===== src/rtl/ew_arb_pkg.sv =====
// Shared types for the east/west single-lane arbiter.
package ew_arb_pkg;

    typedef enum logic [1:0] {
        IDLE  = 2'b00,
        GNT_E = 2'b01,
        GNT_W = 2'b10,
        CLEAR = 2'b11
    } arb_state_t;

    localparam logic DIR_E = 1'b0;
    localparam logic DIR_W = 1'b1;

endpackage


===== src/rtl/arb_cycle_timer.sv =====
// Phase cycle counter: synchronous clear/load-to-1, saturating increment.
module arb_cycle_timer #(
    parameter int CW = 5
) (
    input  logic          clk,
    input  logic          rst,
    input  logic          clr,
    input  logic          load,
    input  logic          inc,
    input  logic [CW-1:0] sat,
    output logic [CW-1:0] cnt
);

    always_ff @(posedge clk or posedge rst) begin
        if (rst) begin
            cnt <= '0;
        end else if (clr) begin
            cnt <= '0;
        end else if (load) begin
            cnt <= CW'(1);
        end else if (inc && (cnt < sat)) begin
            cnt <= cnt + CW'(1);
        end
    end

endmodule


===== src/rtl/ew_lane_arbiter.sv =====
// Shares one single-lane resource between east and west requesters with
// min/max green times, a clearance gap between grants and tie alternation.
module ew_lane_arbiter
    import ew_arb_pkg::*;
#(
    parameter int GREEN_MIN = 4,
    parameter int GREEN_MAX = 16,
    parameter int CLEAR_CYC = 3,
    parameter int CW        = 5
) (
    input  logic          clk,
    input  logic          rst,
    input  logic          req_e,
    input  logic          req_w,
    output logic          grant_e,
    output logic          grant_w,
    output logic          clear_o,
    output logic          idle_o,
    output logic          last_dir,
    output logic [CW-1:0] gnt_cnt
);

    localparam logic [CW-1:0] MIN_C = CW'(GREEN_MIN);
    localparam logic [CW-1:0] MAX_C = CW'(GREEN_MAX);
    localparam logic [CW-1:0] CLR_C = CW'(CLEAR_CYC);

    arb_state_t    state;
    arb_state_t    arb_nxt;
    logic          own_req;
    logic          opp_req;
    logic          go_clear;
    logic          clear_done;
    logic          t_clr;
    logic          t_load;
    logic          t_inc;
    logic [CW-1:0] t_sat;

    // Ties go to the side that did not hold the lane last.
    function automatic arb_state_t arb(input logic re, input logic rw, input logic last);
        if (re && rw)  return (last == DIR_E) ? GNT_W : GNT_E;
        else if (re)   return GNT_E;
        else if (rw)   return GNT_W;
        else           return IDLE;
    endfunction

    always_comb begin
        arb_nxt    = arb(req_e, req_w, last_dir);
        own_req    = (state == GNT_W) ? req_w : req_e;
        opp_req    = (state == GNT_W) ? req_e : req_w;
        go_clear   = ((state == GNT_E) || (state == GNT_W)) && (gnt_cnt >= MIN_C) &&
                     (!own_req || (opp_req && (gnt_cnt == MAX_C)));
        clear_done = (state == CLEAR) && (gnt_cnt == CLR_C);
        t_load     = (((state == IDLE) || clear_done) && (arb_nxt != IDLE)) || go_clear;
        t_clr      = clear_done && (arb_nxt == IDLE);
        t_inc      = (state != IDLE);
        t_sat      = (state == CLEAR) ? CLR_C : MAX_C;
    end

    always_ff @(posedge clk or posedge rst) begin
        if (rst) begin
            state    <= IDLE;
            last_dir <= DIR_W;
        end else begin
            case (state)
                IDLE: state <= arb_nxt;
                GNT_E, GNT_W: begin
                    if (go_clear) begin
                        state    <= CLEAR;
                        last_dir <= (state == GNT_W) ? DIR_W : DIR_E;
                    end
                end
                CLEAR: begin
                    if (clear_done) state <= arb_nxt;
                end
                default: state <= IDLE;
            endcase
        end
    end

    arb_cycle_timer #(.CW(CW)) u_timer (
        .clk  (clk),
        .rst  (rst),
        .clr  (t_clr),
        .load (t_load),
        .inc  (t_inc),
        .sat  (t_sat),
        .cnt  (gnt_cnt)
    );

    assign grant_e = (state == GNT_E);
    assign grant_w = (state == GNT_W);
    assign clear_o = (state == CLEAR);
    assign idle_o  = (state == IDLE);

endmodule


===== config.mk =====
export PLATFORM = ihp-sg13g2
export DESIGN_NAME = ew_lane_arbiter
export DESIGN_NICKNAME = d
export VERILOG_FILES = /design/src/rtl/ew_arb_pkg.sv /design/src/rtl/arb_cycle_timer.sv /design/src/rtl/ew_lane_arbiter.sv
export SDC_FILE = /design/constraint.sdc
export NUM_CORES = 1
export LEC_CHECK = 0
export ABC_AREA = 1
export BUFFER_PORTS_ARGS = -buffer_cell sg13g2_buf_2
export CAP_MARGIN = 0
export CELL_PAD_IN_SITES_DETAIL_PLACEMENT = 1
export CELL_PAD_IN_SITES_GLOBAL_PLACEMENT = 2
export CORE_AREA = 20 20 83 86
export CTS_CLUSTER_SIZE = 4
export DETAILED_ROUTE_END_ITERATION = 7
export DIE_AREA = 0 0 103 106
export GPL_TIMING_DRIVEN = 0
export PLACE_DENSITY = 0.76
export SLEW_MARGIN = 20
export SYNTH_ARGS = -nofsm -noshare
export SYNTH_HDL_FRONTEND = slang
export SYNTH_SLANG_ARGS = --single-unit
export TNS_END_PERCENT = 10

===== constraint.sdc =====
create_clock -name clk -period 1.4 [get_ports clk]
set_clock_uncertainty 0.2 [all_clocks]
set_input_delay 0.28 -clock clk [delete_from_list [all_inputs] [get_ports clk]]
set_output_delay 0.28 -clock clk [all_outputs]
set_load 0.005 [all_outputs]

After elaboration in Yosys (flattened, before gate mapping)
Cells that the tools add are included.
- flip-flop bits (word level): 8
- output and inout port bits: 10
- $add $sub $neg: 1
- magnitude comparators: 2
- equal/unequal tests: 7
- multiplexer cells: 14
- reduce and logical (&&, ||, !) cells: 21
- operators by type and width (operator ; count):
    $mux W5 ; 4
    $mux W2 ; 6
    $logic_and A1 B1 Y1 ; 8
    $pmux W2 S3 ; 1
    $add A5 B1 Y5 const B ; 1
    $eq A5 B2 Y1 const B ; 1
    $eq A5 B5 Y1 const B ; 1
    $ge A5 B3 Y1 const B ; 1
    $lt A5 B5 Y1 ; 1
    $eq A2 B2 Y1 const B ; 2
    $logic_not A2 Y1 ; 2
    $logic_or A1 B1 Y1 ; 4
    $reduce_and A2 Y1 ; 2
    $reduce_bool A2 Y1 ; 2
    $mux W1 ; 3
    $reduce_bool A3 Y1 ; 1
    $eq A2 B1 Y1 const B ; 1
    $ne A2 B1 Y1 const B ; 1
    $ne A2 B2 Y1 const B ; 1
    $reduce_or A2 Y1 ; 1
    $logic_not A1 Y1 ; 1

Logic depth before layout (Yosys ltp)
Gate-level depths: netlist of the first run.
- depth after elaboration: 8
- gate-level depth with buffers: 10
- gate-level depth less buffers: 10

Cells and area by module
A second synthesis of the first run with hierarchy kept.
- cells, all modules: 102
- area total of the unflattened synthesis: 1208.3 sq um
- by module, submodules not included (module ; instances ; cells each ; area an instance (sq um) ; sequential area each (sq um)):
    arb_cycle_timer ; 1 ; 54 ; 687.6 ; 244.9
    ew_lane_arbiter ; 1 ; 48 ; 520.7 ; 147.0

Worst setup path after synthesis of the first run
OpenSTA, ideal clock, no wires.
- path type: input to register
- start point: input port req_e
- end point: register u_timer.cnt[0]
- arrival time: 788 ps
- data required time: 1080 ps
- path slack: 292 ps
- stages on the path: 9
- buffers on the path: 0
- path through: inv_1 nor3_1 nand2_1 nand2_2 nand2_2 nand2_2 nor2b_2 nand3_1 nand2_1
- word-level cells in the longest chain between the ends: 7
- elaborated cells on any way between the ends: 17
- those cells by class: 6 x mux; 11 x reduce/logical
- RTL lines (what ; line ; source):
    start, declared ; ew_lane_arbiter.sv:13 ; input logic req_e,
    $mux W2, or another cell as far along ; ew_lane_arbiter.sv:41 ; else if (re) return GNT_E;
    $mux W2, or another cell as far along ; ew_lane_arbiter.sv:40 ; if (re && rw) return (last == DIR_E) ? GNT_W : GNT_E;
    $reduce_bool A2 Y1 / $logic_or A1 B1 Y1 (equally long branches) ; ew_lane_arbiter.sv:53, ew_lane_arbiter.sv:51 ;
    $logic_and A1 B1 Y1, on equally long branches ; ew_lane_arbiter.sv:53, ew_lane_arbiter.sv:50 ;
    $logic_or A1 B1 Y1 ; ew_lane_arbiter.sv:53 ; t_load = (((state == IDLE) || clear_done) && (arb_nxt != IDLE)) || go_clear;
    $mux W5 ; arb_cycle_timer.sv:19 ; end else if (load) begin
    $mux W5 ; arb_cycle_timer.sv:17 ; end else if (clr) begin
    end signal, assigned ; arb_cycle_timer.sv:22 ; cnt <= cnt + CW'(1);
    end, declared ; arb_cycle_timer.sv:11 ; output logic [CW-1:0] cnt
Parallel ways exist; a longest one is shown, timed or not.
A chain may end at the register's enable or synchronous reset.

Worst setup path in the final report of the first run
- start point: register state[0]
- end point: register u_timer.cnt[1]
- word-level cells in the longest chain between the ends: 8
- elaborated cells on any way between the ends: 24
- those cells by class: 1 x order compare; 3 x eq/ne; 5 x mux; 15 x reduce/logical
- RTL lines (what ; line ; source):
    start, declared ; ew_lane_arbiter.sv:27 ; arb_state_t state;
    start signal, assigned ; ew_lane_arbiter.sv:65 ; IDLE: state <= arb_nxt;
    start signal, assigned ; ew_lane_arbiter.sv:73 ; if (clear_done) state <= arb_nxt;
    parallel branches: the longest is 8 deep, another holds $lt A5 B5 Y1 ; -- ;
Several ways; the timed one is not identified.

==> results of run 1 <==
flip-flops by register name, indices dropped and copies added, names as in the netlist:
register / cells
state: 2
last_dir: 1
u_timer.cnt: 5
layout by cell type, fill, tap and decap left out:
cell	Yosys	routed
a21oi_1	4	4
o21ai_1	2	2
nand2_1	19	19
xor2_1	2	2
nor3_1	1	1
dfrbpq_1	8	8
inv_1	8	8
nor2b_2	1	1
inv_2	2	2
nor2b_1	1	1
inv_4	2	2
or2_1	1	1
nand3_1	8	8
xnor2_1	1	1
a22oi_1	2	2
nand4_1	1	1
nand2_2	7	7
buf_2	0	16
nor2_2	4	4
nor2_1	9	9
nor3_2	1	1
through the flow:
step                      utilization (%)  setup WS [ns]
after floorplan                         -          0.292
after global placement               31.1         0.0704
after detailed placement             31.1         0.0547
after CTS                            31.8         0.0922
after global routing                 31.8        0.00118
final                                31.8          0.113
synth_stat cells, drive strengths merged:
cell	count	share of area, %
nand2	26	20
nor2	13	10
inv	12	7.6
dfrbpq	8	37
nand3	8	6.9
a21oi	4	3.4
a22oi	2	2.1
nor2b	2	2.1
nor3	2	2.4
o21ai	2	1.7
xor2	2	2.8
nand4	1	1.0
or2	1	0.86
xnor2	1	1.4
critical path, stage by stage (launching register included):
cell,delay (ns)
dfrbpq_1,0.24
inv_4,0.05
nand2_2,0.05
inv_4,0.04
nor2_2,0.08
nor2_2,0.04
nand2_2,0.09
nand2_2,0.10
nor2b_2,0.13
nand3_1,0.10
nand2_1,0.05
kinds of logic (layout without fill, tap and decap cells):
| group | Yosys count | count (layout) | share of synthesized area, % |
|---|---|---|---|
| xor+xnor | 3 | 3 | 4.13 |
| compound gates | 8 | 8 | 7.22 |
| buf+inv | 12 | 28 | 7.57 |
| simple gates | 53 | 53 | 43.9 |
| flops | 8 | 8 | 37.2 |
report_power, final:
group | internal, µW | switching (µW)
combinational | 257 | 370
clock | 42.4 | 51.1
sequential | 466 | 92.7
total | 765 | 514
per-layer routing:
metal	global-route usage, %	up-vias
Metal1	-	303
Metal5	0	-
Metal2	7.95	236
Metal3	5.40	4
Metal4	0	0
final timing paths:
check                      startpoint              to  slack [ns]  cells past startpoint
setup reg to reg             state[0]  u_timer.cnt[1]        0.11                     10
setup / recovery             state[0]  u_timer.cnt[1]        0.11                     10
min in group asynchronous         rst  u_timer.cnt[1]        0.32                      2
hold reg to reg              last_dir        last_dir        0.12                      2
hold / removal               last_dir        last_dir        0.12                      2
max in group asynchronous         rst        state[1]        0.65                      2
cell type report:
type / count / area (µm²)
clock buffer: 3 / 27.2
sequential: 8 / 392
multi-input combinational: 64 / 582
inverter: 12 / 79.8
fill: 293 / 2570
timing repair buffer: 13 / 118
==> results.toml, run 1 <==
[worst_setup_path]
path_class = "reg2reg"
cp-end-kind = "flop"
path_max_fanout = 8
critPathArrivalTime_ns = 1.13
worstPathRequired_ns = 1.24
startpoint_type = "flop"

[min_path]
holdCritPathClass = "reg2reg"

[global_route]
grt_pass1_wl_um = 3800
gr-total-overflow = 0
antenna_found_initial = 0
grt_pass1_vias = 617
grt.total_usage_pct = 3.25
grt_start_max_net_pins = 9

[synth]
syn_nets = 88
syn_avg_cell_area_um2 = 12.5
ys_types = 20
ys_ff_latch = 8
synth_warnings = 1
yosysSeqAreaShare_pct = 37.2
syn_area_mm2 = 0.00105
synthCells = 84

[timing]
relSlewSlack_pct = 89.4
fin_hold_ws_ns = 0.118
drv_fanout = 0
setup_viol = 0
drv_slew = 0
tightest_slew_ns = 0.265
fmax_mhz = 777
finalSetupTns_ns = 0
fin_crit_sh_pct = 91.9
hold_viol_final = 0
rsz0062_at_grt = "no"
layout_min_cycle_time_ns = 1.29

[die]
chipHeight_um = 106
die_x_um = 103
rows = 16
die_area_mm2 = 0.0109
start_util_pct = 27.9
core-area_mm2 = 0.00377
pin_count = 14
tap_cells = 0

[status]
status = "completed"

[pwr]
leakage_uw = 0.156
power.density_mw_per_mm2 = 1070
vdd_drop_max_mv = 6.88
finalPower_uw = 1280

[routing]
metal4_length_um = 17
via_count = 543
wl_metal2_um = 1210
avgViaCountPerCell = 5.43
routedWlPerCell_um = 22.9
maxUsedRoutingLayer = "Metal4"
routed_wl_um = 2290
drcViolationCount = 0
route.metal3.wl_um = 1060
ant_nets = 0
drt-initial-drc-count = 26
first_pass_iters = 4

[cts]
cts-resized-gates = 0
postCtsSetupBuffers = 0
clock_path_buffers = 2
root_buffer = "buf_2"
htree_num_levels = 1
cts_buffers = 3
worstSkewPairLatency_ns = 0.15
cts_hold_buf = 0
path_clk_slew_ns = 0.05
cts_sinks = 8
cts_tree = "done"

[placed_design]
place.gp.congestion = 0.491
hpwl_um = 1880
dp_cells = 97
io_buffers = 13
place_area_mm2 = 0.00117

[job]
drv_cap = 0

[finish]
layout-drive-gt1-share_pct = 33.0
num_antenna_cells = 0
fin_cells = 100
nets = 106
final_area_mm2 = 0.00120
syn_to_final_growth_pct = 13.8
No activity file was read; power rests on OpenSTA's default activity.
==> inputs of run 2 (changes only) <==
ABC_AREA = not set   (was 1)
CORE_AREA = 18 18 81 84   (was 20 20 83 86)
CTS_BUF_LIST = sg13g2_buf_4   (was not set)
DIE_AREA = 0 0 99 102   (was 0 0 103 106)
PLACE_DENSITY = 0.71   (was 0.76)
==> results.toml, run 2 <==
[status]
status = "finished with violations"
violations = "setup timing"

[placed_design]
io_buffers = 13
dp_cells = 84
hpwl_um = 1740
place.gp.congestion = 0.467

[worst_setup_path]
r2r_end = "last_dir"
path_max_fanout = 8
critPathArrivalTime_ns = 1.27
cp-end-kind = "flop"
path_class = "reg2reg"
rr_worst_depth = 9
startpoint_type = "flop"
timing.rr.start = "state[1]"
r2r_slack_ns = -0.03
worstPathRequired_ns = 1.24

[synth]
syn_avg_cell_area_um2 = 14.3
synthFlopType = "dfrbpq_1"
yosysSeqAreaShare_pct = 39.9
synthCells = 69
yosysTopAreaCellShare_pct = 39.9
synth_area_leaders = "dfrbpq_1 (40%), nor2_1 (6.6%), a221oi_1 (4.4%)"
ys_ff_latch = 8
ys_types = 24
syn_nets = 73
synth_warnings = 1
synth_area_leader_cell = "dfrbpq_1"
synth_common_cells = "nor2_1 (9), dfrbpq_1 (8), inv_1 (8)"
syn_area_um2 = 983
yosysMostFrequentCell = "nor2_1"

[routing]
routedWlPerCell_um = 25.1
metal4_length_um = 66
avgViaCountPerCell = 5.81
first_pass_iters = 4
routed_wl_um = 2360
drt-initial-drc-count = 30
drcViolationCount = 0
ant_nets = 0
wl_metal2_um = 1390
via_count = 546
route.metal3.wl_um = 900

[job]
drv_cap = 0

[finish]
largestRegisters = "u_timer.cnt x5, state x2, last_dir x1"
layout_common_cells = "buf_2 (15), nor2_1 (9), inv_1 (8)"
syn_to_final_growth_pct = 27.1
largest_register_ff_count = 5
layout-drive-gt1-share_pct = 29.8
fin_cells = 94
num_antenna_cells = 0
nets = 100
layout_commonest_cell = "buf_2"
regMostFlops = "u_timer.cnt"

[global_route]
grt_start_max_net_pins = 9
grt.total_usage_pct = 3.43
grt_pass1_wl_um = 3630
gr-total-overflow = 0
antenna_found_initial = 0
grt_pass1_vias = 572

[timing]
finalSetupTns_ns = -0.0443
setup_viol = 2
hold_viol_final = 0
drv_fanout = 0
tightest_slew_ns = 0.238
layout_min_cycle_time_ns = 1.43
drv_slew = 0
rsz0062_at_grt = "yes"
relSlewSlack_pct = 90.5
worst_slack_ns = -0.0277
fin_crit_sh_pct = 102
fmax_mhz = 700

[die]
die_area_mm2 = 0.0101
start_util_pct = 24.5
tap_cells = 0
core-area_mm2 = 0.00401
chipHeight_um = 102
rows = 17
pin_count = 14
die_x_um = 99

[pwr]
power.density_mw_per_mm2 = 951
leakage_uw = 0.168
vdd_drop_max_mv = 2.37

[cts]
cts_tree = "done"
cts_sinks = 8
path_clk_slew_ns = 0.04
cts_hold_buf = 0
worstSkewPairLatency_ns = 0.16
cts_buffers = 3
root_buffer = "buf_4"
htree_num_levels = 1
clock_path_buffers = 2

[min_path]
min-delay-start = "last_dir"
holdCritPathClass = "reg2reg"
hold_depth = 2
min_to = "last_dir"
[run 2: changes by cell type in the layout (fill, tap and decap cells not counted), sizes merged, moves of 4 or more]
| cell | change |
|---|---|
| a21o | +4 |
| buf | +11 |
| nand2 | -23 |
| inv | -4 |
| nor2 | -4 |
| nand3 | -4 |
[run 2: layer usage]
metal	vias to the layer above	global-route usage (%)	part of all wire (%)
Metal4	0	0	2.8
Metal2	241	9.54	59
Metal3	7	4.68	38
Metal1	298	-	-
Metal5	-	0	0
[run 2: metrics by stage]
stage	hold slack [ns]	worst slack [ns]	total power [µW]	cell area, µm²	util, %
after global placement	0.121	-0.0119	969	1100	27.5
after floorplan	0.110	0.119	811	983	-
after global routing	0.172	-0.0848	1280	1250	31.2
after detailed placement	0.134	-0.220	987	1120	27.8
after CTS	0.150	0.00479	1160	1200	30.0
final	0.148	-0.0277	1190	1250	31.2
[run 2: kinds of logic (layout without fill, tap and decap cells)]
| kind of cell | after synthesis | in the layout | share of synthesized area (%) |
|---|---|---|---|
| AND/OR/NAND/NOR | 32 | 32 | 28.8 |
| AO/OA/AOI/OAI | 16 | 16 | 18.3 |
| buffers and inverters | 10 | 35 | 8.30 |
| flip-flops | 8 | 8 | 39.9 |
| XOR/XNOR | 2 | 2 | 2.95 |
| multiplexers | 1 | 1 | 1.85 |
[run 2: critical path: stages (launching register included)]
cell	delay [ns]
dfrbpq_1	0.19
buf_8	0.08
buf_8	0.07
nor2b_2	0.11
mux2_1	0.17
a221oi_1	0.18
buf_1	0.12
buf_2	0.09
nand2_2	0.05
o21ai_1	0.04
[run 2: area by class of cell]
| type | instances | area [µm²] |
|---|---|---|
| clock buffers | 3 | 43.5 |
| plain buffers | 2 | 38.1 |
| flip-flops and latches | 8 | 394 |
| inverters | 8 | 43.5 |
| repair buffers | 22 | 210 |
| fillers | 310 | 2760 |
| multi-input cells | 51 | 521 |
[run 2: power by group]
part	switching [µW]	internal (µW)
Combinational	256	300
Sequential	64.9	434
Clock	55.6	78.4
Total	377	812
[run 2: worst max-delay path by stage]
| stage | depth (start not counted) | slack (ns) | startpoint | to |
|---|---|---|---|---|
| 5_1_grt | 8 | -0.08 | state[1] | u_timer.cnt[0] |
| 3_5_place_dp | 7 | -0.22 | state[1] | u_timer.cnt[0] |
| 2_1_floorplan | 6 | 0.12 | state[1] | u_timer.cnt[0] |
| 3_3_place_gp | 6 | -0.01 | state[1] | u_timer.cnt[0] |
| 6_report | 9 | -0.03 | state[1] | last_dir |
| 4_1_cts | 8 | 0.005 | state[1] | last_dir |
[run 2: repair_timing]
action                     in CTS  in global routing
hold endpoints to repair        0                  0
setup buffers                   2                  5
pin swaps                       1                  2
gates resized for setup         5                  2
setup endpoints to repair       8                  8
==> inputs of run 3 (changes only) <==
CAP_MARGIN = 10   (was 0)
PLACE_DENSITY = 0.73   (was 0.71)
SYNTH_HIERARCHICAL = 1   (was not set)
clock period = 1.5 ns   (was 1.4 ns; I/O delays follow)
==> results.toml, run 3 <==
[status]
status = "completed"

[timing]
fmax_mhz = 697
relSlewSlack_pct = 92.2
worst_slack_ns = 0.0655
fin_hold_ws_ns = 0.136
drv_slew = 0
tightest_slew_ns = 0.195
setup_viol = 0
drv_fanout = 0
hold_viol_final = 0
layout_min_cycle_time_ns = 1.43
fin_crit_sh_pct = 95.6

[global_route]
grt_pass1_vias = 600
grt.total_usage_pct = 3.16
use_metal3_pct = 3.86
grt_start_max_net_pins = 9
grt_pass1_wl_um = 3460
gr-total-overflow = 0
antenna_found_initial = 0
gr-max-usage-layer = "Metal2"
metal2_usage_pct = 9.36
grtUsagemetal4_pct = 0

[worst_setup_path]
worstSetupEndpoint = "u_timer/cnt[3]"
path_class = "reg2reg"
path_max_fanout = 5
r2r_end = "u_timer/cnt[3]"
cp-startpoint = "state[0]"
timing.rr.start = "state[0]"
critPathArrivalTime_ns = 1.28
cp-end-kind = "flop"
r2r_slack_ns = 0.07
startpoint_type = "flop"
rr_worst_depth = 8
worstPathRequired_ns = 1.35

[routing]
ant_nets = 0
via_count = 549
first_pass_iters = 4
drcViolationCount = 0
routedWlPerCell_um = 21.1
route.metal3.wl_um = 716
wl_metal2_um = 1410
routed_wl_um = 2150
drt-initial-drc-count = 25
metal4_length_um = 24
avgViaCountPerCell = 5.38

[synth]
ys_types = 27
synth_common_cells = "inv_1 (12), dfrbpq_1 (8), o21ai_1 (6)"
synthFlopType = "dfrbpq_1"
yosysSeqAreaShare_pct = 37.9
yosysTopAreaCellShare_pct = 37.9
syn_area_mm2 = 0.00103
syn_avg_cell_area_um2 = 13.8
synth_warnings = 4
ys_ff_latch = 8
synth_area_leaders = "dfrbpq_1 (38%), inv_1 (6.3%), mux2_1 (5.3%)"
synthCells = 75
synth_area_leader_cell = "dfrbpq_1"
yosysMostFrequentCell = "inv_1"

[finish]
nets = 108
layout-drive-gt1-share_pct = 33.3
layout_commonest_cell = "buf_2"
regMostFlops = "u_timer/cnt"
fillers = 321
largest_register_ff_count = 5
multiInputGateArea_um2 = 581
syn_to_final_growth_pct = 26.3
largestRegisters = "u_timer/cnt x5, state x2, last_dir x1"
num_antenna_cells = 0
layout_common_cells = "buf_2 (14), inv_1 (11), buf_1 (7)"
register_area_um2 = 401

[die]
tap_cells = 0
core-area_mm2 = 0.00401
rows = 17
die_area_mm2 = 0.0101
start_util_pct = 25.8
chipHeight_um = 102
die_x_um = 99
pin_count = 14

[cts]
cts_sinks = 8
cts_tree = "done"
cts_hold_buf = 0
root_buffer = "buf_4"
worstSkewPairLatency_ns = 0.17
cts_buffers = 3
htree_num_levels = 1
clock_path_buffers = 2
path_clk_slew_ns = 0.04

[placed_design]
place.gp.congestion = 0.470
hpwl_um = 1690
io_buffers = 13
pre_cts_slack_ns = -0.0330

[pwr]
p_int_uw = 788
pwr-share-clk_pct = 10.5
seqPwrFrac_pct = 43.4
vdd_drop_max_mv = 5.57
leakage_uw = 0.162
switchingPower_uw = 387
power.density_mw_per_mm2 = 900
p_sw_share_pct = 32.9
combPwrFrac_pct = 46.1

[job]
drv_cap = 0

[min_path]
holdCritPathClass = "in2reg"
## run 3: cell types whose count changed in the layout (fill, tap and decap cells not counted), moves of 3 or more
cell	before	now
nor2_1	9	4
dfrbpq_1	7	3
dfrbpq_2	1	5
tielo	0	4
inv_1	8	11
nand3_1	4	1
## run 3: how the worst min path moves through the flow
stage	start	endpoint	cells past startpoint
after floorplan	last_dir	last_dir	1
after global placement	last_dir	last_dir	1
after detailed placement	last_dir	last_dir	1
after CTS	req_w	state[1]	3
after global routing	req_w	state[1]	3
final	req_w	state[1]	3
## run 3: worst max-delay path: stages (launching register included)
cell	delay, ns
dfrbpq_2	0.20
nand2b_2	0.12
inv_2	0.06
mux2_1	0.16
a21o_2	0.15
o21ai_1	0.08
or2_1	0.16
nor2_1	0.05
mux2_1	0.11
## run 3: layout make-up
class	instances	area share [%]
Sequential cell	8	30.7
Inverter	13	5.69
Tie cell	4	2.22
Timing Repair Buffer	21	13.6
Clock buffer	3	3.33
Multi-Input combinational cell	53	44.4
## run 3: power groups by stage
stage               registers [µW]  logic [µW]  clock network (µW)
global placement               497         470                   0
finish                         511         542                 123
detailed placement             500         477                   0
global route                   527         603                 134
floorplan                      477         339                   0
CTS                            497         493                 124
## run 3: kinds of logic after synthesis
kind of cell,Yosys count,share of synthesized area [%]
AO/OA/AOI/OAI,17,17.9
buffers and inverters,13,7.02
flip-flops,8,37.9
multiplexers,3,5.26
other,1,0.702
AND/OR/NAND/NOR,33,31.2
## run 3: routing by layer
metal | up-vias | share of wire, %
Metal3 | 6 | 33
Metal1 | 309 | -
Metal4 | 0 | 1.1
Metal2 | 234 | 66
Metal5 | - | 0
## run 3: what timing repair did
| action | in CTS | in global routing |
|---|---|---|
| setup buffers | 2 | 6 |
| setup endpoints to repair | 4 | 5 |
| pin swaps | 1 | 7 |
| gates resized for setup | 0 | 9 |
## run 3: per-stage QoR
step	area [µm²]	util (%)	instances	total power (µW)	setup TNS, ns
after detailed placement	1170	29.3	91	976	-0.0542
after global routing	1310	32.6	102	1260	-0.00228
after CTS	1230	30.8	96	1110	0
after floorplan	1060	-	78	816	0
after global placement	1170	29.3	91	968	-0.0138
final	1310	32.6	102	1180	0
